The PDK used here is IHP SG13G2 with a modified .lib file: the timing, capacitance and power values were changed, while the .lef, .gds and wire RC files are unchanged. All results below are for the modified .lib, and differ from what the original PDK gives.

$ cat config.mk
export PLATFORM = ihp-sg13g2
export DESIGN_NAME = sum_window_avg
export DESIGN_NICKNAME = d
export VERILOG_FILES = /design/src/rtl/sum_window_avg.sv
export SDC_FILE = /design/constraint.sdc
export NUM_CORES = 1
export LEC_CHECK = 0
export BUFFER_PORTS_ARGS = -buffer_cell sg13g2_buf_2
export CAP_MARGIN = 15
export CORE_ASPECT_RATIO = 1.4
export CORE_MARGIN = 20
export CORE_UTILIZATION = 40
export CTS_BUF_LIST = sg13g2_buf_16
export DETAILED_ROUTE_END_ITERATION = 10
export GPL_TIMING_DRIVEN = 0
export LIB_FILES = /design/modified/sg13g2_stdcell_typ_1p20V_25C.lib
export PLACE_DENSITY = 0.71
export SYNTH_ARGS = -nofsm -noshare
export SYNTH_HDL_FRONTEND = slang
export SYNTH_SLANG_ARGS = --single-unit
$ cat constraint.sdc
create_clock -name clk -period 1.9 [get_ports clk]
set_input_delay 0.285 -clock clk [delete_from_list [all_inputs] [get_ports clk]]
set_output_delay 0.285 -clock clk [all_outputs]
set_load 0.1 [all_outputs]
$ cat src/rtl/sum_window_avg.sv
// Sums fixed windows of 2^LOG2_N qualified inputs and queues {rounded mean, total} in a 2-entry buffer.
// Result valid one cycle after the last sum of a window is accepted; no input backpressure, full-buffer results are dropped and flagged.
module sum_window_avg #(
  parameter  int IN_W   = 18,
  parameter  int LOG2_N = 2,
  localparam int TOT_W  = IN_W + LOG2_N
) (
  input  logic              clk,
  input  logic              rst_n,
  input  logic              clr,
  input  logic [IN_W-1:0]   sum_in,
  input  logic              sum_valid,
  output logic              out_valid,
  input  logic              out_ready,
  output logic [IN_W-1:0]   avg_out,
  output logic [TOT_W-1:0]  total_out,
  output logic [LOG2_N-1:0] win_cnt,
  output logic              drop_flag
);

  localparam logic [TOT_W-1:0] HALF = TOT_W'(1) << (LOG2_N - 1);

  typedef enum logic [1:0] {EMPTY, ONE, FULL} buf_state_e;

  buf_state_e        state_q;
  logic [TOT_W-1:0]  acc_q, acc_d;
  logic [LOG2_N-1:0] cnt_q, cnt_d;
  logic [IN_W-1:0]   head_avg_q, slot_avg_q;
  logic [TOT_W-1:0]  head_tot_q, slot_tot_q;
  logic              vld_q, drop_q;

  logic [TOT_W-1:0]  total_c;
  logic [IN_W-1:0]   avg_c;
  logic              push_c, pop_c;

  always_comb begin
    total_c = acc_q + TOT_W'(sum_in);
    acc_d   = acc_q;
    cnt_d   = cnt_q;
    push_c  = 1'b0;
    if (sum_valid) begin
      if (&cnt_q) begin
        acc_d  = '0;
        cnt_d  = '0;
        push_c = 1'b1;
      end else begin
        acc_d = total_c;
        cnt_d = cnt_q + LOG2_N'(1);
      end
    end
  end

  // The rounded mean of N values of IN_W bits always fits back into IN_W bits.
  assign avg_c = IN_W'((total_c + HALF) >> LOG2_N);
  assign pop_c = vld_q & out_ready;

  always_ff @(posedge clk or negedge rst_n) begin
    if (!rst_n) begin
      state_q    <= EMPTY;
      acc_q      <= '0;
      cnt_q      <= '0;
      head_avg_q <= '0;
      head_tot_q <= '0;
      slot_avg_q <= '0;
      slot_tot_q <= '0;
      vld_q      <= 1'b0;
      drop_q     <= 1'b0;
    end else if (clr) begin
      state_q <= EMPTY;
      acc_q   <= '0;
      cnt_q   <= '0;
      vld_q   <= 1'b0;
      drop_q  <= 1'b0;
    end else begin
      acc_q <= acc_d;
      cnt_q <= cnt_d;
      case (state_q)
        EMPTY: begin
          if (push_c) begin
            head_avg_q <= avg_c;
            head_tot_q <= total_c;
            vld_q      <= 1'b1;
            state_q    <= ONE;
          end
        end
        ONE: begin
          if (push_c && pop_c) begin
            head_avg_q <= avg_c;
            head_tot_q <= total_c;
          end else if (push_c) begin
            slot_avg_q <= avg_c;
            slot_tot_q <= total_c;
            state_q    <= FULL;
          end else if (pop_c) begin
            vld_q   <= 1'b0;
            state_q <= EMPTY;
          end
        end
        FULL: begin
          // A pop frees the slot in the same edge, so a simultaneous push still fits.
          if (pop_c) begin
            head_avg_q <= slot_avg_q;
            head_tot_q <= slot_tot_q;
            if (push_c) begin
              slot_avg_q <= avg_c;
              slot_tot_q <= total_c;
            end else begin
              state_q <= ONE;
            end
          end else if (push_c) begin
            drop_q <= 1'b1;
          end
        end
        default: begin
          state_q <= EMPTY;
          vld_q   <= 1'b0;
        end
      endcase
    end
  end

  assign out_valid = vld_q;
  assign avg_out   = head_avg_q;
  assign total_out = head_tot_q;
  assign win_cnt   = cnt_q;
  assign drop_flag = drop_q;

endmodule

$ cat ihp-sg13g2_excerpts/config.mk
# Some lines of ihp-sg13g2/config.mk
# A value set with ?= is a default, which the design's own settings replace.
export DONT_USE_CELLS += \
sg13g2_lgcp_1 \
sg13g2_sighold \
sg13g2_slgcp_1 \
sg13g2_dfrbp_2
export CORE_MARGIN ?= 17.5
export PLACE_DENSITY ?= 0.65
export MIN_ROUTING_LAYER    ?= Metal2
export MAX_ROUTING_LAYER    ?= Metal5
$ cat ihp-sg13g2_excerpts/tech.lef
# Some lines of ihp-sg13g2/lef/sg13g2_tech.lef
LAYER Metal1
  TYPE ROUTING ;
  DIRECTION HORIZONTAL ;
  PITCH 0.42 ;
  WIDTH 0.16 ;
END Metal1
LAYER Metal2
  TYPE ROUTING ;
  DIRECTION VERTICAL ;
  PITCH 0.48 ;
  WIDTH 0.20 ;
END Metal2
LAYER Metal3
  TYPE ROUTING ;
  DIRECTION HORIZONTAL ;
  PITCH 0.42 ;
  WIDTH 0.20 ;
END Metal3
LAYER Metal4
  TYPE ROUTING ;
  DIRECTION VERTICAL ;
  PITCH 0.48 ;
  WIDTH 0.20 ;
END Metal4
LAYER Metal5
  TYPE ROUTING ;
  DIRECTION HORIZONTAL ;
  PITCH 0.42 ;
  WIDTH 0.20 ;
END Metal5
# Some lines of ihp-sg13g2/lef/sg13g2_stdcell.lef
SITE CoreSite
  CLASS CORE ;
  SIZE 0.48 BY 3.78 ;
END CoreSite
$ cat ihp-sg13g2_excerpts/setRC.tcl
# Some lines of ihp-sg13g2/setRC.tcl
# kohm/um and pF/um, for estimates until the routed wires are extracted.
set_layer_rc -layer Metal2 -resistance 2.53519E-03 -capacitance 1.69121E-04
set_layer_rc -layer Metal3 -resistance 1.54329E-03 -capacitance 1.82832E-04
set_layer_rc -layer Metal4 -resistance 6.31424E-04 -capacitance 1.66454E-04
set_layer_rc -layer Metal5 -resistance 6.84051E-04 -capacitance 8.57431E-05
set_wire_rc -signal -resistance 2.07259E-03 -capacitance 1.73072E-04
set_wire_rc -clock -resistance 2.48603E-03 -capacitance 1.44812E-04
$ cat ihp-sg13g2_excerpts/modified/cells.lib
/* modified .lib (not the original values) */
/* An excerpt, not the whole library; the values are the modified ones that the flow read. It holds,
   for a selection of cell families, the type with the most instances after synthesis of run 1. It
   also covers part of the worst setup path after synthesis of run 1. Some of that path's arcs have
   their delay table, with only the index points near the path's slews and loads. Where several
   tables fit an arc's edges, the slowest sets its delay; tables that set no delay on this path are
   left out. The other tables are samples, cut to their first index points. Everything else is left
   out. */
/* /design/modified/sg13g2_stdcell_typ_1p20V_25C.lib (modified) */
library (sg13g2_stdcell_typ_1p20V_25C) {
  delay_model : table_lookup;
  capacitive_load_unit (1,pf);
  leakage_power_unit : "1pW";
  time_unit : "1ns";
  voltage_unit : "1V";
  nom_voltage : 1.2;
  power_lut_template (POWER_7x7ds1) {
    variable_1 : input_transition_time;
    variable_2 : total_output_net_capacitance;
  }
  lu_table_template (TIMING_DELAY_7x7ds1) {
    variable_1 : input_net_transition;
    variable_2 : total_output_net_capacitance;
  }
  power_lut_template (passive_POWER_7x1ds1) {
    variable_1 : input_transition_time;
  }
  cell (sg13g2_a21oi_1) {
    area : 9.072;
    cell_leakage_power : 109.898;
    pin (Y) {
      direction : "output";
      function : "!((A1*A2)+B1)";
    }
    pin (A1) {
      direction : "input";
      capacitance : 0.00256183;
    }
    pin (A2) {
      direction : "input";
      capacitance : 0.00259207;
    }
    pin (B1) {
      direction : "input";
      capacitance : 0.00244655;
    }
  }
  cell (sg13g2_a221oi_1) {
    area : 14.5152;
    pin (Y) {
      direction : "output";
      function : "!((A1*A2)+(B1*B2)+C1)";
      timing () {
        related_pin : "A2";
        timing_sense : negative_unate;
        timing_type : combinational;
        when : "(A1 * !B1 * !B2 * !C1)";
        cell_fall (TIMING_DELAY_7x7ds1) {
          index_1 ("0.0966, 0.174");
          index_2 ("0.001, 0.0234");
          values ( \
            "0.0954649, 0.208074", \
            "0.12104, 0.244161" \
          );
        }
      }
    }
    pin (A1) {
      direction : "input";
      capacitance : 0.00252157;
    }
    pin (A2) {
      direction : "input";
      capacitance : 0.0025521;
    }
    pin (B1) {
      direction : "input";
      capacitance : 0.00248585;
    }
    pin (B2) {
      direction : "input";
      capacitance : 0.0025675;
    }
    pin (C1) {
      direction : "input";
      capacitance : 0.00242752;
    }
  }
  cell (sg13g2_and2_1) {
    area : 9.072;
    cell_leakage_power : 151.371;
    pin (X) {
      direction : "output";
      function : "(A*B)";
    }
    pin (A) {
      direction : "input";
      capacitance : 0.00284767;
    }
    pin (B) {
      direction : "input";
      capacitance : 0.00284045;
    }
  }
  cell (sg13g2_and3_1) {
    area : 12.7008;
    pin (X) {
      direction : "output";
      function : "(A*B*C)";
      timing () {
        related_pin : "B";
        timing_sense : positive_unate;
        timing_type : combinational;
        cell_fall (TIMING_DELAY_7x7ds1) {
          index_1 ("0.0186, 0.0966");
          index_2 ("0.001, 0.0234");
          values ( \
            "0.0459604, 0.08631", \
            "0.0717486, 0.112832" \
          );
        }
      }
    }
    pin (A) {
      direction : "input";
      capacitance : 0.00284001;
    }
    pin (B) {
      direction : "input";
      capacitance : 0.00281614;
    }
    pin (C) {
      direction : "input";
      capacitance : 0.00282518;
    }
  }
  cell (sg13g2_buf_1) {
    area : 7.2576;
    cell_leakage_power : 78.3251;
    pin (X) {
      direction : "output";
      function : "A";
    }
    pin (A) {
      direction : "input";
      capacitance : 0.00255763;
    }
  }
  cell (sg13g2_buf_8) {
    area : 23.5872;
    pin (X) {
      direction : "output";
      function : "A";
      timing () {
        related_pin : "A";
        timing_sense : positive_unate;
        timing_type : combinational;
        cell_fall (TIMING_DELAY_7x7ds1) {
          index_1 ("0.0186, 0.0966");
          index_2 ("0.001, 0.1872");
          values ( \
            "0.0643016, 0.131156", \
            "0.102202, 0.17029" \
          );
        }
      }
    }
    pin (A) {
      direction : "input";
      capacitance : 0.00967933;
    }
  }
  cell (sg13g2_dfrbpq_1) {
    area : 48.9888;
    cell_leakage_power : 439.044;
    pin (Q) {
      direction : "output";
      function : "IQ";
      timing () {
        related_pin : "CLK";
        timing_sense : non_unate;
        timing_type : rising_edge;
        cell_rise (TIMING_DELAY_7x7ds1) {
          index_1 ("0.0186, 0.0966, 0.174");
          index_2 ("0.001, 0.0234, 0.039");
          values ( \
            "0.0953503, 0.135149, 0.161572", \
            "0.118269, 0.158418, 0.184912", \
            "0.133927, 0.174003, 0.200489" \
          );
        }
      }
    }
    pin (CLK) {
      direction : "input";
      capacitance : 0.00293586;
      internal_power () {
        rise_power (passive_POWER_7x1ds1) {
          index_1 ("0.0186, 0.0966, 0.174");
          values ( \
            "0.0146922, 0.0141785, 0.0142136" \
          );
        }
      }
    }
    pin (D) {
      direction : "input";
      capacitance : 0.0015048;
    }
    pin (RESET_B) {
      direction : "input";
      capacitance : 0.00539186;
    }
    ff (IQ,IQN) {
      clear : "RESET_B'";
      clocked_on : "CLK";
      next_state : "D";
    }
  }
  cell (sg13g2_inv_1) {
    area : 5.4432;
    cell_leakage_power : 76.2339;
    pin (Y) {
      direction : "output";
      function : "!(A)";
      timing () {
        related_pin : "A";
        timing_sense : negative_unate;
        timing_type : combinational;
        cell_rise (TIMING_DELAY_7x7ds1) {
          index_1 ("0.0186, 0.0966, 0.174");
          index_2 ("0.001, 0.0234");
          values ( \
            "0.0172743, 0.0713134", \
            "0.0334601, 0.106998", \
            "0.0415458, 0.135265" \
          );
        }
      }
    }
    pin (A) {
      direction : "input";
      capacitance : 0.0028101;
    }
  }
  cell (sg13g2_mux2_1) {
    area : 18.144;
    cell_leakage_power : 169.974;
    pin (X) {
      direction : "output";
      function : "(!S*A0)+(S*A1)";
      timing () {
        related_pin : "A0";
        timing_sense : positive_unate;
        timing_type : combinational;
        cell_rise (TIMING_DELAY_7x7ds1) {
          index_1 ("0.0186, 0.0966");
          index_2 ("0.001, 0.0234");
          values ( \
            "0.0660981, 0.125182", \
            "0.0958103, 0.155173" \
          );
        }
      }
    }
    pin (A0) {
      direction : "input";
      capacitance : 0.00283616;
    }
    pin (A1) {
      direction : "input";
      capacitance : 0.0029423;
    }
    pin (S) {
      direction : "input";
      capacitance : 0.00515132;
    }
  }
  cell (sg13g2_nand2_1) {
    area : 7.2576;
    cell_leakage_power : 60.1217;
    pin (Y) {
      direction : "output";
      function : "!(A*B)";
      internal_power () {
        related_pin : "B";
        rise_power (POWER_7x7ds1) {
          index_1 ("0.0186, 0.0966, 0.174");
          index_2 ("0.001, 0.0234");
          values ( \
            "0.00220587, 0.00237271", \
            "0.00203336, 0.00221878", \
            "0.00216492, 0.00214904" \
          );
        }
      }
    }
    pin (A) {
      direction : "input";
      capacitance : 0.00314566;
    }
    pin (B) {
      direction : "input";
      capacitance : 0.00324615;
    }
  }
  cell (sg13g2_nand4_1) {
    area : 10.8864;
    pin (Y) {
      direction : "output";
      function : "!(A*B*C*D)";
      timing () {
        related_pin : "D";
        timing_sense : negative_unate;
        timing_type : combinational;
        cell_fall (TIMING_DELAY_7x7ds1) {
          index_1 ("0.0186, 0.0966, 0.174");
          index_2 ("0.001, 0.0234");
          values ( \
            "0.0522625, 0.164361", \
            "0.0685402, 0.182691", \
            "0.079695, 0.197465" \
          );
        }
      }
    }
    pin (A) {
      direction : "input";
      capacitance : 0.00312942;
    }
    pin (B) {
      direction : "input";
      capacitance : 0.00328127;
    }
    pin (C) {
      direction : "input";
      capacitance : 0.00330169;
    }
    pin (D) {
      direction : "input";
      capacitance : 0.00326928;
    }
  }
  cell (sg13g2_nor2_1) {
    area : 7.2576;
    cell_leakage_power : 114.434;
    pin (Y) {
      direction : "output";
      function : "!(A+B)";
    }
    pin (A) {
      direction : "input";
      capacitance : 0.0035576;
    }
    pin (B) {
      direction : "input";
      capacitance : 0.0034153;
    }
  }
  cell (sg13g2_nor4_2) {
    area : 21.7728;
    pin (Y) {
      direction : "output";
      function : "!(A+B+C+D)";
      timing () {
        related_pin : "C";
        timing_sense : negative_unate;
        timing_type : combinational;
        cell_fall (TIMING_DELAY_7x7ds1) {
          index_1 ("0.0186, 0.0966");
          index_2 ("0.001, 0.0468, 0.078");
          values ( \
            "0.021212, 0.0618583, 0.0885962", \
            "0.0434271, 0.098118, 0.126695" \
          );
        }
      }
    }
    pin (A) {
      direction : "input";
      capacitance : 0.00673789;
    }
    pin (B) {
      direction : "input";
      capacitance : 0.00668908;
    }
    pin (C) {
      direction : "input";
      capacitance : 0.00663631;
    }
    pin (D) {
      direction : "input";
      capacitance : 0.00647474;
    }
  }
  cell (sg13g2_o21ai_1) {
    area : 9.072;
    cell_leakage_power : 154.501;
    pin (Y) {
      direction : "output";
      function : "!((A1+A2)*B1)";
      timing () {
        related_pin : "A1";
        timing_sense : negative_unate;
        timing_type : combinational;
        cell_rise (TIMING_DELAY_7x7ds1) {
          index_1 ("0.0186, 0.0966");
          index_2 ("0.001, 0.0234");
          values ( \
            "0.0541416, 0.181138", \
            "0.0772321, 0.207386" \
          );
        }
      }
      internal_power () {
        related_pin : "B1";
        rise_power (POWER_7x7ds1) {
          index_1 ("0.0186, 0.0966");
          index_2 ("0.001, 0.0234, 0.039");
          values ( \
            "0.00238207, 0.00310443, 0.00309371", \
            "0.00216635, 0.00277245, 0.00282726" \
          );
        }
      }
    }
    pin (A1) {
      direction : "input";
      capacitance : 0.00350641;
    }
    pin (A2) {
      direction : "input";
      capacitance : 0.00347422;
    }
    pin (B1) {
      direction : "input";
      capacitance : 0.00333802;
    }
  }
  cell (sg13g2_or2_1) {
    area : 9.072;
    cell_leakage_power : 150.512;
    pin (X) {
      direction : "output";
      function : "(A+B)";
    }
    pin (A) {
      direction : "input";
      capacitance : 0.00288844;
    }
    pin (B) {
      direction : "input";
      capacitance : 0.00268763;
    }
  }
  cell (sg13g2_or3_1) {
    area : 12.7008;
    pin (X) {
      direction : "output";
      function : "(A+B+C)";
      timing () {
        related_pin : "B";
        timing_sense : positive_unate;
        timing_type : combinational;
        cell_fall (TIMING_DELAY_7x7ds1) {
          index_1 ("0.0186, 0.0966");
          index_2 ("0.001, 0.0234");
          values ( \
            "0.139637, 0.221372", \
            "0.170336, 0.252364" \
          );
        }
      }
    }
    pin (A) {
      direction : "input";
      capacitance : 0.00303525;
    }
    pin (B) {
      direction : "input";
      capacitance : 0.00295733;
    }
    pin (C) {
      direction : "input";
      capacitance : 0.0028116;
    }
  }
  cell (sg13g2_xnor2_1) {
    area : 14.5152;
    cell_leakage_power : 173.343;
    pin (Y) {
      direction : "output";
      function : "!(A^B)";
      timing () {
        related_pin : "B";
        timing_sense : non_unate;
        timing_type : combinational;
        cell_rise (TIMING_DELAY_7x7ds1) {
          index_1 ("0.0186, 0.0966, 0.174");
          index_2 ("0.001, 0.0234");
          values ( \
            "0.0325266, 0.124345", \
            "0.052053, 0.149194", \
            "0.0642991, 0.172843" \
          );
        }
      }
    }
    pin (A) {
      direction : "input";
      capacitance : 0.00483474;
    }
    pin (B) {
      direction : "input";
      capacitance : 0.00437595;
    }
  }
}
Results with the modified .lib:
Word-level counts from Yosys, hierarchy flattened
Index checks and enable logic that the tools add are counted.
- reductions and logical operators: 13
- equality and inequality tests: 15
- shift-type cells: 0
- magnitude comparators: 0
- $mul: 0
- div/mod/pow operators: 0
- add/sub/neg operators: 3
- muxes and demuxes: 41
- bitwise gates (word level): 2
- operators with widths (operator ; count):
    20-bit 2-to-1 mux ; 9
    18-bit 2-to-1 mux ; 6
    20-bit case mux with 3 select lines ; 1
    18-bit case mux with 3 select lines ; 1
    20-bit case mux with 2 select lines ; 1
    18-bit case mux with 2 select lines ; 1
    20-bit by 18-bit adder with 20-bit output ; 1
    20-bit by 2-bit adder with 20-bit output, second input constant ; 1
    2-bit 2-to-1 mux ; 10
    3-bit != test, second input constant ; 6
    5-bit AND reduction ; 3
    2-bit != test, second input constant ; 6
    1-bit 2-to-1 mux ; 10
    2-bit nonzero test ; 4
    2-bit case mux with 3 select lines ; 1
    4-bit != test, second input constant ; 1
    4-bit AND reduction ; 1
    1-bit case mux with 3 select lines ; 1
    3-bit AND reduction ; 1
    3-bit nonzero test ; 1
    2-bit by 1-bit adder with 2-bit output, second input constant ; 1
    2-bit by 1-bit == test with 1-bit output, second input constant ; 1
    2-bit == test, second input constant ; 1
    2-bit logical NOT ; 1
    other kinds (4) ; 4
- memory bits (read-only): 0
- bits in writable memories: 0
- latch bits: 0
- register bits after elaboration: 102
- word-level logic and storage cells: 83
- output and inout port bits: 42
- memories: 0

Logic depth before layout (Yosys ltp)
Gate-level depths: netlist of run 1.
- depth in word-level cells: 7
- depth in mapped cells: 17

Worst setup path after synthesis of run 1
No wires, ideal clock.
- path kind: input-to-reg
- start: input port sum_in[0]
- end: register head_tot_q[19] (netlist: total_out[19])
- buffers on the path: 5
- data required time: 1.826 ns
- slack: -0.031 ns
- stages on the path: 16
- arrival time: 1.858 ns
- library setup time: 0.074 ns
- cell sequence: buf_8 > and3_1 > buf_4 > o21ai_1 > a221oi_1 > buf_4 > o21ai_1 > nand4_1 > a221oi_1 > buf_2 > nor4_2 > or3_1 > buf_4 > xnor2_1 > a21oi_2 > a21o_1
- cells in the longest elaborated chain, start to end: 3
- elaborated cells on any way between the ends: 4
- ends and longest elaborated chain (item ; line ; RTL):
    start, declared ; 11 ; input logic [IN_W-1:0] sum_in,
    20-bit by 18-bit adder with 20-bit output * ; 37 ; total_c = acc_q + TOT_W'(sum_in);
    20-bit 2-to-1 mux, on equally long branches ; 87, 79 ;
    20-bit case mux with 3 select lines * ; 77 ; case (state_q)
    end signal, assigned ; 81 ; head_tot_q <= total_c;
    end signal, assigned ; 89 ; head_tot_q <= total_c;
    end signal, assigned ; 103 ; head_tot_q <= slot_tot_q;
    end, declared ; 29 ; logic [TOT_W-1:0] head_tot_q, slot_tot_q;
Mark *: on every way between the ends. The rest lies on a longest branch, timed or not. The select of a mux whose other input is x is not followed.
A chain may end at the register's enable or synchronous reset.

Final worst setup path of run 1
Same ends and word-level chain as after synthesis.

Use of the excerpt's cells after synthesis of run 1
- instances and area (cell type ; count ; area of all instances (µm²)):
    o21ai_1 ; 109 ; 988.8
    dfrbpq_1 ; 102 ; 4996.9
    nand2_1 ; 98 ; 711.2
    a21oi_1 ; 43 ; 390.1
    nor2_1 ; 42 ; 304.8
    buf_1 ; 40 ; 290.3
    xnor2_1 ; 28 ; 406.4
    and2_1 ; 26 ; 235.9
    inv_1 ; 25 ; 136.1
    mux2_1 ; 23 ; 417.3
    nand4_1 ; 12 ; 130.6
    a221oi_1 ; 11 ; 159.7
    and3_1 ; 9 ; 114.3
    or2_1 ; 9 ; 81.6
    or3_1 ; 8 ; 101.6
    buf_8 ; 3 ; 70.8
    nor4_2 ; 2 ; 43.5
    other types (15) ; 130 ; 1458.3
    total ; 720 ; 11038.4

Slew, load and delay along the worst setup path after synthesis of run 1
No wires, ideal clock.
- path kind: input-to-reg
- input arrival: 0.2850 ns
- arc by arc (cell type ; arc ; transitions ; input transition (ns) ; fanout ; output load (pF) ; arc delay (ns) ; arrival at the output (ns)):
    buf_8 ; A to X ; fall to fall ; 0.0000 ; 8 ; 0.0254 ; 0.0640 ; 0.3490
    and3_1 ; B to X ; fall to fall ; 0.0250 ; 1 ; 0.0040 ; 0.0535 ; 0.4025
    buf_4 ; A to X ; fall to fall ; 0.0179 ; 5 ; 0.0149 ; 0.0732 ; 0.4757
    o21ai_1 ; A2 to Y ; fall to rise ; 0.0270 ; 3 ; 0.0100 ; 0.1018 ; 0.5775
    a221oi_1 ; A2 to Y ; rise to fall ; 0.1092 ; 1 ; 0.0040 ; 0.1150 ; 0.6925
    buf_4 ; A to X ; fall to fall ; 0.0973 ; 9 ; 0.0347 ; 0.1263 ; 0.8188
    o21ai_1 ; A1 to Y ; fall to rise ; 0.0438 ; 1 ; 0.0034 ; 0.0754 ; 0.8941
    nand4_1 ; D to Y ; rise to fall ; 0.0592 ; 3 ; 0.0103 ; 0.1076 ; 1.0018
    a221oi_1 ; B2 to Y ; fall to rise ; 0.0947 ; 1 ; 0.0030 ; 0.1659 ; 1.1677
    buf_2 ; A to X ; rise to rise ; 0.1194 ; 7 ; 0.0278 ; 0.1454 ; 1.3131
    nor4_2 ; C to Y ; rise to fall ; 0.0709 ; 1 ; 0.0029 ; 0.0382 ; 1.3513
    or3_1 ; B to X ; fall to fall ; 0.0258 ; 1 ; 0.0040 ; 0.1534 ; 1.5047
    buf_4 ; A to X ; fall to fall ; 0.0407 ; 5 ; 0.0171 ; 0.0859 ; 1.5906
    xnor2_1 ; B to Y ; fall to rise ; 0.0294 ; 3 ; 0.0126 ; 0.0831 ; 1.6737
    a21oi_2 ; A2 to Y ; rise to fall ; 0.0927 ; 1 ; 0.0022 ; 0.0757 ; 1.7494
    a21o_1 ; B1 to X ; fall to fall ; 0.0397 ; 1 ; 0.0015 ; 0.1084 ; 1.8578
- arrival time: 1.8578 ns
- data required time: 1.8265 ns
- slack: -0.0313 ns

Results with the modified .lib:
==> out/qor.tcl, run 1 <==
set qor(area_of_the_die_um2) 42680
set qor(pins_over_their_fanout_limit) 1
set qor(cells_after_synthesis) 720
set qor(timing.critical_path.required_ns) 2.06
set qor(first_pass_grt_wire_length_um) 36590
set qor(critical_path.most_common_cell) {buf_8}
set qor(crit_path_max_fanout) 8
set qor(final_nets) 912
set qor(status) {finished with violations}
set qor(finish.cell_count_without_fillers) 897
set qor(wl_per_cell_um) 26.49
set qor(first_global_vias) 5555
set qor(globalRouteOverflowTotal) 0
set qor(area_of_the_multi_input_gates_um2) 5405
set qor(instance_area_after_placement_um2) 11950
set qor(cts_tree) {done}
set qor(period_share_pct) 97.71
set qor(clock_skew_ns) 0.007752
set qor(end_kind) {flop}
set qor(total_power_mw) 9.614
set qor(synth_area_um2) 11040
set qor(grt_setup_unrepaired) {yes}
set qor(largest_net_degree_at_the_start_of_global_routing) 17
set qor(layout.cells.most_common) {buf_1}
set qor(post_synth.cell_area_avg_um2) 15.33
set qor(num_tap_cells) 0
set qor(hold_buf_cts) 0
set qor(io_pins) 65
set qor(remaining_drc_errors) 0
set qor(synth.yosys.seq_area_share_pct) 45.27
set qor(std_cell_rows) 51
set qor(cp.buffers_inverters) 5
set qor(start_kind) {input port}
set qor(static_leakage_nw) 956.5
set qor(hold_slack_ns) 0.1735
set qor(placeableCoreArea_um2) 27020
set qor(finalWeightedCongestion) 0.5015
set qor(detailedPlace.worstSlack_ns) -0.6351
set qor(final_critical_path_setup_slack_ns) 0.04355
set qor(period_needed_ns) 1.856
set qor(antenna_found_initial) 0
set qor(mappedNetlistNets) 743
set qor(worst_ep_arrival_time_ns) 2.02
set qor(die_w_um) 180.4
set qor(cts_num_sinks) 102
set qor(post_drt_via_cell_ratio) 6.381
set qor(buffers_added_on_ports) 59
set qor(grtUsageTotal_pct) 7.405
set qor(synth.ff_latch_count) 102
set qor(insertedDiodeCount) 0
set qor(detail_route.first_pass.iterations) 5
set qor(power.density_cell_area_nw_per_um2) 727.7
set qor(number_of_placed_instances_with_taps_included) 831
set qor(tightest_slew_ns) 0.2812
set qor(register_area_um2) 5006
set qor(clock_transition_at_path_regs_ns) 0.03
set qor(timing.max_slew.rel_slack_pct) 88.78
set qor(flow.area_growth_from_synthesis_pct) 19.67
set qor(crit_chain) {buf_8 -> a21o_1 -> o21ai_1 -> a221oi_1 -> buf_4 -> buf_8 -> o21ai_1 -> nand4_1 -> a221oi_1 -> buf_2 -> nor4_2 -> or3_1 -> buf_8 -> xnor2_1 -> a21oi_2 -> a21o_1}
set qor(tritoncts.num_buffers) 17
set qor(timing.max_cap.violations) 0
set qor(finalWirelength_um) 23770
set qor(final.fill_count) 1618
set qor(clk_path_buf_depth) 2
set qor(post-dp-hpwl_um) 18190
set qor(post_synth_cell_types) 32
set qor(route.antenna.remaining_nets) 0
set qor(mostFrequentLayoutCells) {125 x buf_1, 109 x o21ai_1, 97 x nand2_1, 97 x dfrbpq_1, 72 x buf_2}
set qor(insertion_delay_ns) 0.23
set qor(yosysWarningCount) 1
set qor(cpPeakStageDelay_ns) 0.21
set qor(cp_slowest_cell) {or3_1}
set qor(crit_family) {compound AO/OA/AOI/OAI gates}
set qor(initial_utilization_pct) 40.85
set qor(dieHeight_um) 236.6
set qor(fmax_mhz) 538.7
set qor(ctsHtreeMaxLevel) 4
set qor(violations) {fanout limit}
set qor(detailroute.via_count) 5724
set qor(hold_path_class) {reg -> reg}
set qor(report.final.slew_viol_count) 0
set qor(finalHoldViolations) 0
set qor(layout-drive-gt1-share_pct) 13.60
set qor(initial_drc_count) 348
set qor(finalSetupViolCount) 0
set qor(max_vdd_drop_uv) 27060
set qor(cts_root_buf) {buf_16}
set qor(finish.instance_area_um2) 13210
set qor(timing.setup.critical_path_class) {in -> reg}
## per-stage QoR
step                       TNS [ns]  util [%]
after detailed placement     -14.63     44.23
after floorplan           -0.003358         -
final                             0     48.89
after CTS                         0     47.95
after global routing        -0.7078     48.89
after global placement       -3.038     42.84
## final cells by class
class	instances	share of cell area (%)
clock inverters	10	0.4120
inverters	26	1.085
plain buffers	52	3.502
flip-flops and latches	102	37.89
repair buffers	158	10.36
multi-input cells	532	40.91
clock buffers	17	5.837
## routing by layer
metal / routed length [um] / track usage [%] / vias up
Metal1: - / - / 2897
Metal2: 12800 / 20.24 / 2675
Metal3: 9771 / 10.59 / 152
Metal4: 1193 / 0.08611 / 0
Metal5: 0 / 0 / -
## Yosys cell counts (all sizes together)
cell type    n  area [um2]
o21ai      109       988.8
xnor2       28       406.4
nor4         6       87.09
a21o         7       88.91
a21oi       45       419.1
dfrbpq     102        4997
or2          9       81.65
nand3       19       172.4
a22oi       12       130.2
mux2        23       417.3
and3         9       114.3
and4         4       58.06
or3          8       101.6
inv         26       143.3
a221oi      11       159.7
nand4       12       130.6
nand2       98       711.2
and2        26       235.9
xor2        24       348.4
nor2b        6       54.43
buf         60       537.1
nand3b       1       12.70
nor3        17       154.2
nand2b       9       81.65
nor2        42       304.8
or4          7       101.6
## logic make-up after synthesis
kind of cell / after synthesis / share of synthesized area [%]
buffers and inverters: 86 / 6.164
AND/OR/NAND/NOR: 273 / 21.76
flip-flops: 102 / 45.27
multiplexers: 23 / 3.781
AO/OA/AOI/OAI: 184 / 16.19
XOR/XNOR: 52 / 6.838
## worst paths after layout
path,from,end,slack (ns),depth (start not counted)
setup / recovery,sum_in[0],total_out[19]$_DFFE_PN0P_,0.04,16
hold / removal,total_out[16]$_DFFE_PN0P_,total_out[16]$_DFFE_PN0P_,0.17,2
setup reg to reg,acc_q[0]$_DFFE_PN0P_,avg_out[12]$_DFFE_PN0P_,0.06,14
hold reg to reg,total_out[16]$_DFFE_PN0P_,total_out[16]$_DFFE_PN0P_,0.17,2
max in group asynchronous,rst_n,slot_tot_q[5]$_DFFE_PN0P_,0.77,5
min in group asynchronous,rst_n,win_cnt[1]$_DFFE_PN0P_,0.34,2
## sequential cells by signal, indices dropped and copies added (netlist names)
name / cells
total_out: 20
acc_q: 20
win_cnt: 2
avg_out: 18
out_valid: 1
slot_tot_q: 20
state_q: 2
slot_avg_q: 18
drop_flag: 1
## worst reg2reg max path, stage by stage, from the launching register on
cell and delay, ns:
dfrbpq_2 0.12, a21o_1 0.14, o21ai_1 0.07, buf_1 0.09, a221oi_1 0.17, buf_2 0.14, or4_1 0.09, and4_1 0.10
buf_2 0.11, and4_2 0.19, nand4_1 0.16, o21ai_1 0.13, nor2b_2 0.12, a21oi_2 0.07, o21ai_1 0.07
## report_power, final
group / switching, mW / total [mW] / internal [mW]
Combinational: 1.38 / 2.29 / 0.910
Sequential: 0.105 / 4.44 / 4.33
Clock: 0.677 / 2.89 / 2.21
## timing repair
| action | 4_1_cts | 5_1_grt |
|---|---|---|
| endpoints found under the hold margin | 0 | 0 |
| setup endpoints to repair | 38 | 17 |
| pin swaps | 16 | 30 |
| resized for setup | 21 | 15 |
| setup buffers | 23 | 25 |
Power figures use the tool's default switching activity.
==> run 2, diff against run 1 <==
--- a/config.mk
+++ b/config.mk
@@ -7,7 +7,7 @@
 export LEC_CHECK = 0
 export BUFFER_PORTS_ARGS = -buffer_cell sg13g2_buf_2
 export CAP_MARGIN = 15
-export CORE_ASPECT_RATIO = 1.4
+export CORE_ASPECT_RATIO = 1.25
 export CORE_MARGIN = 20
 export CORE_UTILIZATION = 40
 export CTS_BUF_LIST = sg13g2_buf_16
Results with the modified .lib:
==> out/qor.tcl, run 2 (synthesis gave the netlist of run 1 again) <==
set qor(wl_per_cell_um) 26.00 ;# was 26.49 um
set qor(finalHoldViolations) 0 ;# unchanged
set qor(detail_route.first_pass.iterations) 5 ;# unchanged
set qor(cpPeakStageDelay_ns) 0.23 ;# was 0.21 ns
set qor(grt_setup_unrepaired) {yes} ;# unchanged
set qor(reg2reg_slack_ns) 0.03 ;# was 0.06 ns
set qor(buffers_added_on_ports) 59 ;# unchanged
set qor(end_kind) {flop} ;# unchanged
set qor(status) {finished with violations} ;# unchanged
set qor(violations) {fanout limit} ;# unchanged
set qor(register_area_um2) 5002 ;# was 5006 um2
set qor(finalWeightedCongestion) 0.4782 ;# was 0.5015
set qor(insertion_delay_ns) 0.23 ;# about the same
set qor(hold_buf_cts) 0 ;# unchanged
set qor(tritoncts.num_buffers) 17 ;# unchanged
set qor(tightest_slew_ns) 0.2571 ;# was 0.2812 ns
set qor(number_of_placed_instances_with_taps_included) 830 ;# was 831
set qor(clk_path_buf_depth) 2 ;# unchanged
set qor(final_core_utilization_pct) 49.10 ;# was 48.89%
set qor(crit_family) {buffers and inverters} ;# was compound AO/OA/AOI/OAI gates
set qor(placeableCoreArea_um2) 26910 ;# was 27020 um2
set qor(clock_transition_at_path_regs_ns) 0.03 ;# about the same
set qor(timing.max_slew.rel_slack_pct) 89.75 ;# was 88.78%
set qor(final.fill_count) 1583 ;# was 1618
set qor(timing.max_cap.violations) 0 ;# unchanged
set qor(first_global_vias) 5466 ;# was 5555
set qor(dieHeight_um) 225.7 ;# was 236.6 um
set qor(start_kind) {flop} ;# was input port
set qor(ctsHtreeMaxLevel) 4 ;# unchanged
set qor(report.final.slew_viol_count) 0 ;# unchanged
set qor(finalWirelength_um) 23380 ;# was 23770 um
set qor(capturing_point_of_the_worst_reg2reg_path) {total_out[11]$_DFFE_PN0P_} ;# was avg_out[12]$_DFFE_PN0P_
set qor(cts_num_sinks) 102 ;# unchanged
set qor(flow.area_growth_from_synthesis_pct) 19.69 ;# was 19.67%
set qor(antenna_found_initial) 0 ;# unchanged
set qor(layout-drive-gt1-share_pct) 13.46 ;# was 13.60%
set qor(clock_skew_ns) 0.006969 ;# was 0.007752 ns
set qor(layout.cells.most_common) {buf_1} ;# unchanged
set qor(largest_net_degree_at_the_start_of_global_routing) 17 ;# unchanged
set qor(total_power_mw) 9.658 ;# was 9.614 mW
set qor(period_share_pct) 98.22 ;# was 97.71%
set qor(io_pins) 65 ;# unchanged
set qor(max_vdd_drop_uv) 7587 ;# was 27060 uV
set qor(hold_path_class) {reg -> reg} ;# unchanged
set qor(crit_path_max_fanout) 8 ;# unchanged
set qor(worst_r2r_path_depth) 17 ;# was 14
set qor(static_leakage_nw) 952.0 ;# was 956.5 nW
set qor(area_of_the_multi_input_gates_um2) 5412 ;# was 5405 um2
set qor(cp.buffers_inverters) 9 ;# was 5
set qor(first_pass_grt_wire_length_um) 35870 ;# was 36590 um
set qor(remaining_drc_errors) 0 ;# unchanged
set qor(detailedPlace.worstSlack_ns) -0.6099 ;# was -0.6351 ns
set qor(die_w_um) 188.6 ;# was 180.4 um
set qor(pins_over_their_fanout_limit) 1 ;# unchanged
set qor(crit_chain) {or2_1 -> a221oi_1 -> o21ai_1 -> buf_2 -> buf_2 -> buf_4 -> o21ai_1 -> nand4_1 -> buf_1 -> buf_1 -> buf_1 -> buf_1 -> buf_1 -> buf_1 -> nor3_1 -> a21oi_1 -> o21ai_1} ;# was buf_8 -> a21o_1 -> o21ai_1 -> a221oi_1 -> buf_4 -> buf_8 -> o21ai_1 -> nand4_1 -> a221oi_1 -> buf_2 -> nor4_2 -> or3_1 -> buf_8 -> xnor2_1 -> a21oi_2 -> a21o_1
set qor(final_nets) 914 ;# was 912
set qor(finalSetupViolCount) 0 ;# unchanged
set qor(period_needed_ns) 1.866 ;# was 1.856 ns
set qor(post_drt_via_cell_ratio) 6.269 ;# was 6.381
set qor(timing.critical_path.required_ns) 2.05 ;# was 2.06 ns
set qor(worst_setup_path_startpoint) {acc_q[5]$_DFFE_PN0P_} ;# was sum_in[0]
set qor(worst_ep_arrival_time_ns) 2.02 ;# about the same
set qor(detailroute.via_count) 5636 ;# was 5724
set qor(area_of_the_die_um2) 42570 ;# was 42680 um2
set qor(crit_path_end) {total_out[11]$_DFFE_PN0P_} ;# was total_out[19]$_DFFE_PN0P_
set qor(fmax_mhz) 535.9 ;# was 538.7 MHz
set qor(cts_tree) {done} ;# unchanged
set qor(grtUsageTotal_pct) 7.237 ;# was 7.405%
set qor(post-dp-hpwl_um) 17590 ;# was 18190 um
set qor(worst-path-stages) 17 ;# was 16
set qor(initial_utilization_pct) 41.02 ;# was 40.85%
set qor(worstReg2RegStart) {acc_q[5]$_DFFE_PN0P_} ;# was acc_q[0]$_DFFE_PN0P_
set qor(cp_slowest_cell) {a221oi_1} ;# was or3_1
set qor(finish.cell_count_without_fillers) 899 ;# was 897
set qor(mostFrequentLayoutCells) {125 x buf_1, 109 x o21ai_1, 99 x dfrbpq_1} ;# was 125 x buf_1, 109 x o21ai_1, 97 x nand2_1, 97 x dfrbpq_1, 72 x buf_2
set qor(cts_root_buf) {buf_16} ;# unchanged
set qor(initial_drc_count) 274 ;# was 348
set qor(hold_slack_ns) 0.1734 ;# was 0.1735 ns
set qor(power.density_cell_area_nw_per_um2) 731.0 ;# was 727.7 nW/um2
set qor(insertedDiodeCount) 0 ;# unchanged
set qor(std_cell_rows) 48 ;# was 51
set qor(timing.setup.critical_path_class) {reg -> reg} ;# was in -> reg
set qor(critical_path.most_common_cell) {buf_1} ;# was buf_8
set qor(final_critical_path_setup_slack_ns) 0.03387 ;# was 0.04355 ns
set qor(globalRouteOverflowTotal) 0 ;# unchanged
set qor(num_tap_cells) 0 ;# unchanged
set qor(route.antenna.remaining_nets) 0 ;# unchanged
==> run 2: power by group <==
group / total, mW / internal [mW] / switching, mW
clock: 2.89 / 2.21 / 0.678
combinational: 2.34 / 0.946 / 1.39
sequential: 4.43 / 4.33 / 0.105
total: 9.66 / 7.48 / 2.17
==> run 2: what timing repair did <==
action                                  in CTS  in global routing
endpoints found under the setup margin      38                 23
resized for setup                           20                 15
setup buffers                               22                 28
pin swaps                                   19                 33
==> run 2: worst register-to-register path: stages (launching register included) <==
cell	delay, ns
dfrbpq_2	0.12
or2_1	0.12
a221oi_1	0.23
o21ai_1	0.10
buf_2	0.11
buf_2	0.10
buf_4	0.10
o21ai_1	0.08
nand4_1	0.15
buf_1	0.12
buf_1	0.07
buf_1	0.08
buf_1	0.08
buf_1	0.07
buf_1	0.07
nor3_1	0.08
a21oi_1	0.05
o21ai_1	0.07
==> run 2: worst min path at each step <==
stage,depth (start not counted),endpoint,from
2_1_floorplan,2,slot_avg_q[0]$_DFFE_PN0P_,slot_avg_q[0]$_DFFE_PN0P_
3_3_place_gp,2,slot_tot_q[16]$_DFFE_PN0P_,slot_tot_q[16]$_DFFE_PN0P_
3_5_place_dp,2,slot_avg_q[0]$_DFFE_PN0P_,slot_avg_q[0]$_DFFE_PN0P_
4_1_cts,2,slot_avg_q[0]$_DFFE_PN0P_,slot_avg_q[0]$_DFFE_PN0P_
5_1_grt,2,avg_out[7]$_DFFE_PN0P_,avg_out[7]$_DFFE_PN0P_
6_report,2,avg_out[11]$_DFFE_PN0P_,avg_out[11]$_DFFE_PN0P_
==> run 2: per-stage QoR <==
| step | area (um2) | setup TNS, ns |
|---|---|---|
| 6_report | 13210 | 0 |
| 5_1_grt | 13210 | -0.7602 |
| 4_1_cts | 12960 | 0 |
| 3_5_place_dp | 11940 | -13.51 |
| 3_3_place_gp | 11570 | -3.090 |
| 2_1_floorplan | 11040 | -0.003358 |
==> run 2: final cells by class <==
type,count,area share (%)
buffer,52,3.447
inverter,26,1.085
multi-input combinational,532,40.96
clock inverter,10,0.4120
clock buffer,17,5.836
sequential,102,37.86
timing repair buffer,160,10.40
==> run 2: metal layers <==
layer | up-vias | global-route usage [%] | routed length [um]
Metal4 | 4 | 0 | 939
Metal1 | 2914 | - | -
Metal5 | - | 0 | 27
Metal2 | 2596 | 19.13 | 12530
Metal3 | 122 | 10.80 | 9878
==> run 3, diff against run 2 <==
--- a/config.mk
+++ b/config.mk
@@ -15,6 +15,7 @@
 export GPL_TIMING_DRIVEN = 0
 export LIB_FILES = /design/modified/sg13g2_stdcell_typ_1p20V_25C.lib
 export PLACE_DENSITY = 0.71
+export SKIP_LAST_GASP = 1
 export SYNTH_ARGS = -nofsm -noshare
 export SYNTH_HDL_FRONTEND = slang
 export SYNTH_SLANG_ARGS = --single-unit
==> constraint.sdc (replaced) <==
create_clock -name clk -period 1.9 [get_ports clk]
set_input_delay 0.095 -clock clk [delete_from_list [all_inputs] [get_ports clk]]
set_output_delay 0.095 -clock clk [all_outputs]
set_load 0.1 [all_outputs]
Results with the modified .lib:
==> out/qor.tcl, run 3 (synthesis gave the netlist of run 1 again) <==
set qor(total_power_mw) 9.689 ;# was 9.658 mW
set qor(cts_tree) {done} ;# unchanged
set qor(first_pass_grt_wire_length_um) 37760 ;# was 35870 um
set qor(initial_drc_count) 341 ;# was 274
set qor(dieHeight_um) 225.7 ;# unchanged
set qor(final_critical_path_setup_slack_ns) -0.05848 ;# was 0.03387 ns
set qor(initial_utilization_pct) 41.02 ;# unchanged
set qor(start_kind) {flop} ;# unchanged
set qor(instance_area_after_placement_um2) 11960 ;# was 11940 um2
set qor(violations) {fanout limit, setup timing} ;# was fanout limit
set qor(insertion_delay_ns) 0.24 ;# was 0.23 ns
set qor(period_share_pct) 103.1 ;# was 98.22%
set qor(detail_route.first_pass.iterations) 5 ;# unchanged
set qor(finalSetupViolCount) 11 ;# was 0
set qor(die_w_um) 188.6 ;# unchanged
set qor(fmax_mhz) 510.6 ;# was 535.9 MHz
set qor(end_kind) {flop} ;# unchanged
set qor(final_nets) 926 ;# was 914
set qor(wl_per_cell_um) 26.50 ;# was 26.00 um
set qor(cts_num_sinks) 102 ;# unchanged
set qor(tightest_slew_ns) 0.2688 ;# was 0.2571 ns
set qor(buffers_added_on_ports) 59 ;# unchanged
set qor(layout-drive-gt1-share_pct) 14.05 ;# was 13.46%
set qor(worst_ep_arrival_time_ns) 2.11 ;# was 2.02 ns
set qor(ctsHtreeMaxLevel) 4 ;# unchanged
set qor(finalWirelength_um) 24140 ;# was 23380 um
set qor(detailroute.via_count) 5799 ;# was 5636
set qor(crit_chain) {a21o_1 -> o21ai_1 -> buf_2 -> a221oi_1 -> buf_2 -> or4_1 -> and4_1 -> buf_2 -> and4_1 -> buf_2 -> nand4_1 -> o21ai_1 -> nor2b_2 -> a21oi_2 -> o21ai_1} ;# was or2_1 -> a221oi_1 -> o21ai_1 -> buf_2 -> buf_2 -> buf_4 -> o21ai_1 -> nand4_1 -> buf_1 -> buf_1 -> buf_1 -> buf_1 -> buf_1 -> buf_1 -> nor3_1 -> a21oi_1 -> o21ai_1
set qor(globalRouteOverflowTotal) 0 ;# unchanged
set qor(post-dp-hpwl_um) 18190 ;# was 17590 um
set qor(crit_path_max_fanout) 7 ;# was 8
set qor(remaining_drc_errors) 0 ;# unchanged
set qor(power.density_cell_area_nw_per_um2) 727.0 ;# was 731.0 nW/um2
set qor(pins_over_their_fanout_limit) 1 ;# unchanged
set qor(max_vdd_drop_uv) 7846 ;# was 7587 uV
set qor(tritoncts.num_buffers) 17 ;# unchanged
set qor(critical_path.most_common_cell) {buf_2} ;# was buf_1
set qor(io_pins) 65 ;# unchanged
set qor(cts_root_buf) {buf_16} ;# unchanged
set qor(grt_setup_unrepaired) {yes} ;# unchanged
set qor(final.fill_count) 1561 ;# was 1583
set qor(largest_net_degree_at_the_start_of_global_routing) 17 ;# unchanged
set qor(layout.cells.most_common) {buf_1} ;# unchanged
set qor(post_drt_via_cell_ratio) 6.366 ;# was 6.269
set qor(hold_path_class) {in -> reg} ;# was reg -> reg
set qor(flow.area_growth_from_synthesis_pct) 20.73 ;# was 19.69%
set qor(clk_path_buf_depth) 2 ;# unchanged
set qor(grtUsageTotal_pct) 7.568 ;# was 7.237%
set qor(finish.instance_area_um2) 13330 ;# was 13210 um2
set qor(area_of_the_die_um2) 42570 ;# unchanged
set qor(first_global_vias) 5742 ;# was 5466
set qor(mostFrequentLayoutCells) {134 x buf_1, 109 x o21ai_1, 99 x dfrbpq_1} ;# was 125 x buf_1, 109 x o21ai_1, 99 x dfrbpq_1
set qor(worst_hold_start) {sum_valid} ;# was avg_out[11]$_DFFE_PN0P_
set qor(placeableCoreArea_um2) 26910 ;# unchanged
set qor(status) {finished with violations} ;# unchanged
set qor(worst_setup_path_startpoint) {acc_q[0]$_DFFE_PN0P_} ;# was acc_q[5]$_DFFE_PN0P_
set qor(timing.critical_path.required_ns) 2.05 ;# about the same
set qor(cp_slowest_cell) {a221oi_1} ;# unchanged
set qor(period_needed_ns) 1.958 ;# was 1.866 ns
set qor(report.final.slew_viol_count) 0 ;# unchanged
set qor(insertedDiodeCount) 0 ;# unchanged
set qor(antenna_found_initial) 0 ;# unchanged
set qor(setup_total_negative_slack_ns) -0.3358 ;# was 0 ns
set qor(timing.setup.critical_path_class) {reg -> reg} ;# unchanged
set qor(clock_skew_ns) 0.01037 ;# was 0.006969 ns
set qor(cpPeakStageDelay_ns) 0.19 ;# was 0.23 ns
set qor(finalWeightedCongestion) 0.4744 ;# was 0.4782
set qor(timing.max_slew.rel_slack_pct) 89.28 ;# was 89.75%
set qor(route.antenna.remaining_nets) 0 ;# unchanged
set qor(static_leakage_nw) 949.6 ;# was 952.0 nW
set qor(std_cell_rows) 48 ;# unchanged
set qor(worstReg2RegStart) {acc_q[0]$_DFFE_PN0P_} ;# was acc_q[5]$_DFFE_PN0P_
set qor(timing.max_cap.violations) 0 ;# unchanged
set qor(finalHoldViolations) 0 ;# unchanged
set qor(num_tap_cells) 0 ;# unchanged
set qor(clock_transition_at_path_regs_ns) 0.03 ;# about the same
-- run 3: changes by cell type in the layout (fill, tap and decap cells not counted), moves of 2 or more --
cell,before,now
a21oi_1,42,37
buf_1,125,134
a21oi_2,3,8
and4_1,1,3
buf_2,76,78
and4_2,3,1
-- run 3: cell type report --
type	instances	area (um2)	share of cell area, %
clock buffer	17	771.1	5.786
timing repair buffer	170	1430	10.73
buffer	54	489.9	3.676
inverter	26	143.3	1.076
clock inverter	10	54.43	0.4084
sequential	102	5002	37.54
multi-input combinational	532	5436	40.79
-- run 3: timing repair --
item / CTS / global route
resized for setup: 23 / 19
pin swaps: 18 / 26
setup endpoints to repair: 39 / 26
setup buffers: 34 / 28
hold endpoints to repair: 1 / 0
hold buffers: 1 / 0
-- run 3: power breakdown --
group          switching, mW  total [mW]  internal (mW)
Clock                  0.678        2.89           2.21
Sequential             0.110        4.44           4.33
Combinational           1.41        2.36          0.955
-- run 3: layer usage --
metal	vias to the layer above	global-route usage [%]	wire (um)
Metal2	2710	20.32	13020
Metal5	-	0	0
Metal4	0	0.1988	1121
Metal3	158	10.90	9994
Metal1	2931	-	-
-- run 3: final timing paths --
check | cells after the start | to | slack (ns)
min reg2reg | 2 | total_out[7]$_DFFE_PN0P_ | 0.18
max reg2reg | 15 | avg_out[12]$_DFFE_PN0P_ | -0.06
max | 15 | avg_out[12]$_DFFE_PN0P_ | -0.06
min | 3 | win_cnt[0]$_DFFE_PN0P_ | 0.05
min in group asynchronous | 3 | total_out[19]$_DFFE_PN0P_ | 0.32
max in group asynchronous | 4 | total_out[5]$_DFFE_PN0P_ | 1.17
-- run 3: critical path: cells and delay by family (launching register included) --
kind,cells,cell delay [ns]
DFF,1,0.12
and+or+nand+nor,5,0.57
AOI/OAI and AO/OA,6,0.67
buffers and inverters,4,0.49
-- run 3: stage by stage --
step | instances | util [%] | hold slack, ns | setup slack [ns]
4_1_cts | 890 | 48.68 | 0.03892 | 0.0002307
2_1_floorplan | 720 | - | 0.1542 | 0.1381
5_1_grt | 911 | 49.52 | 0.04485 | -0.1961
3_3_place_gp | 779 | 43.01 | 0.1678 | -0.1140
6_report | 911 | 49.52 | 0.05103 | -0.05848
3_5_place_dp | 832 | 44.44 | 0.1708 | -0.4949
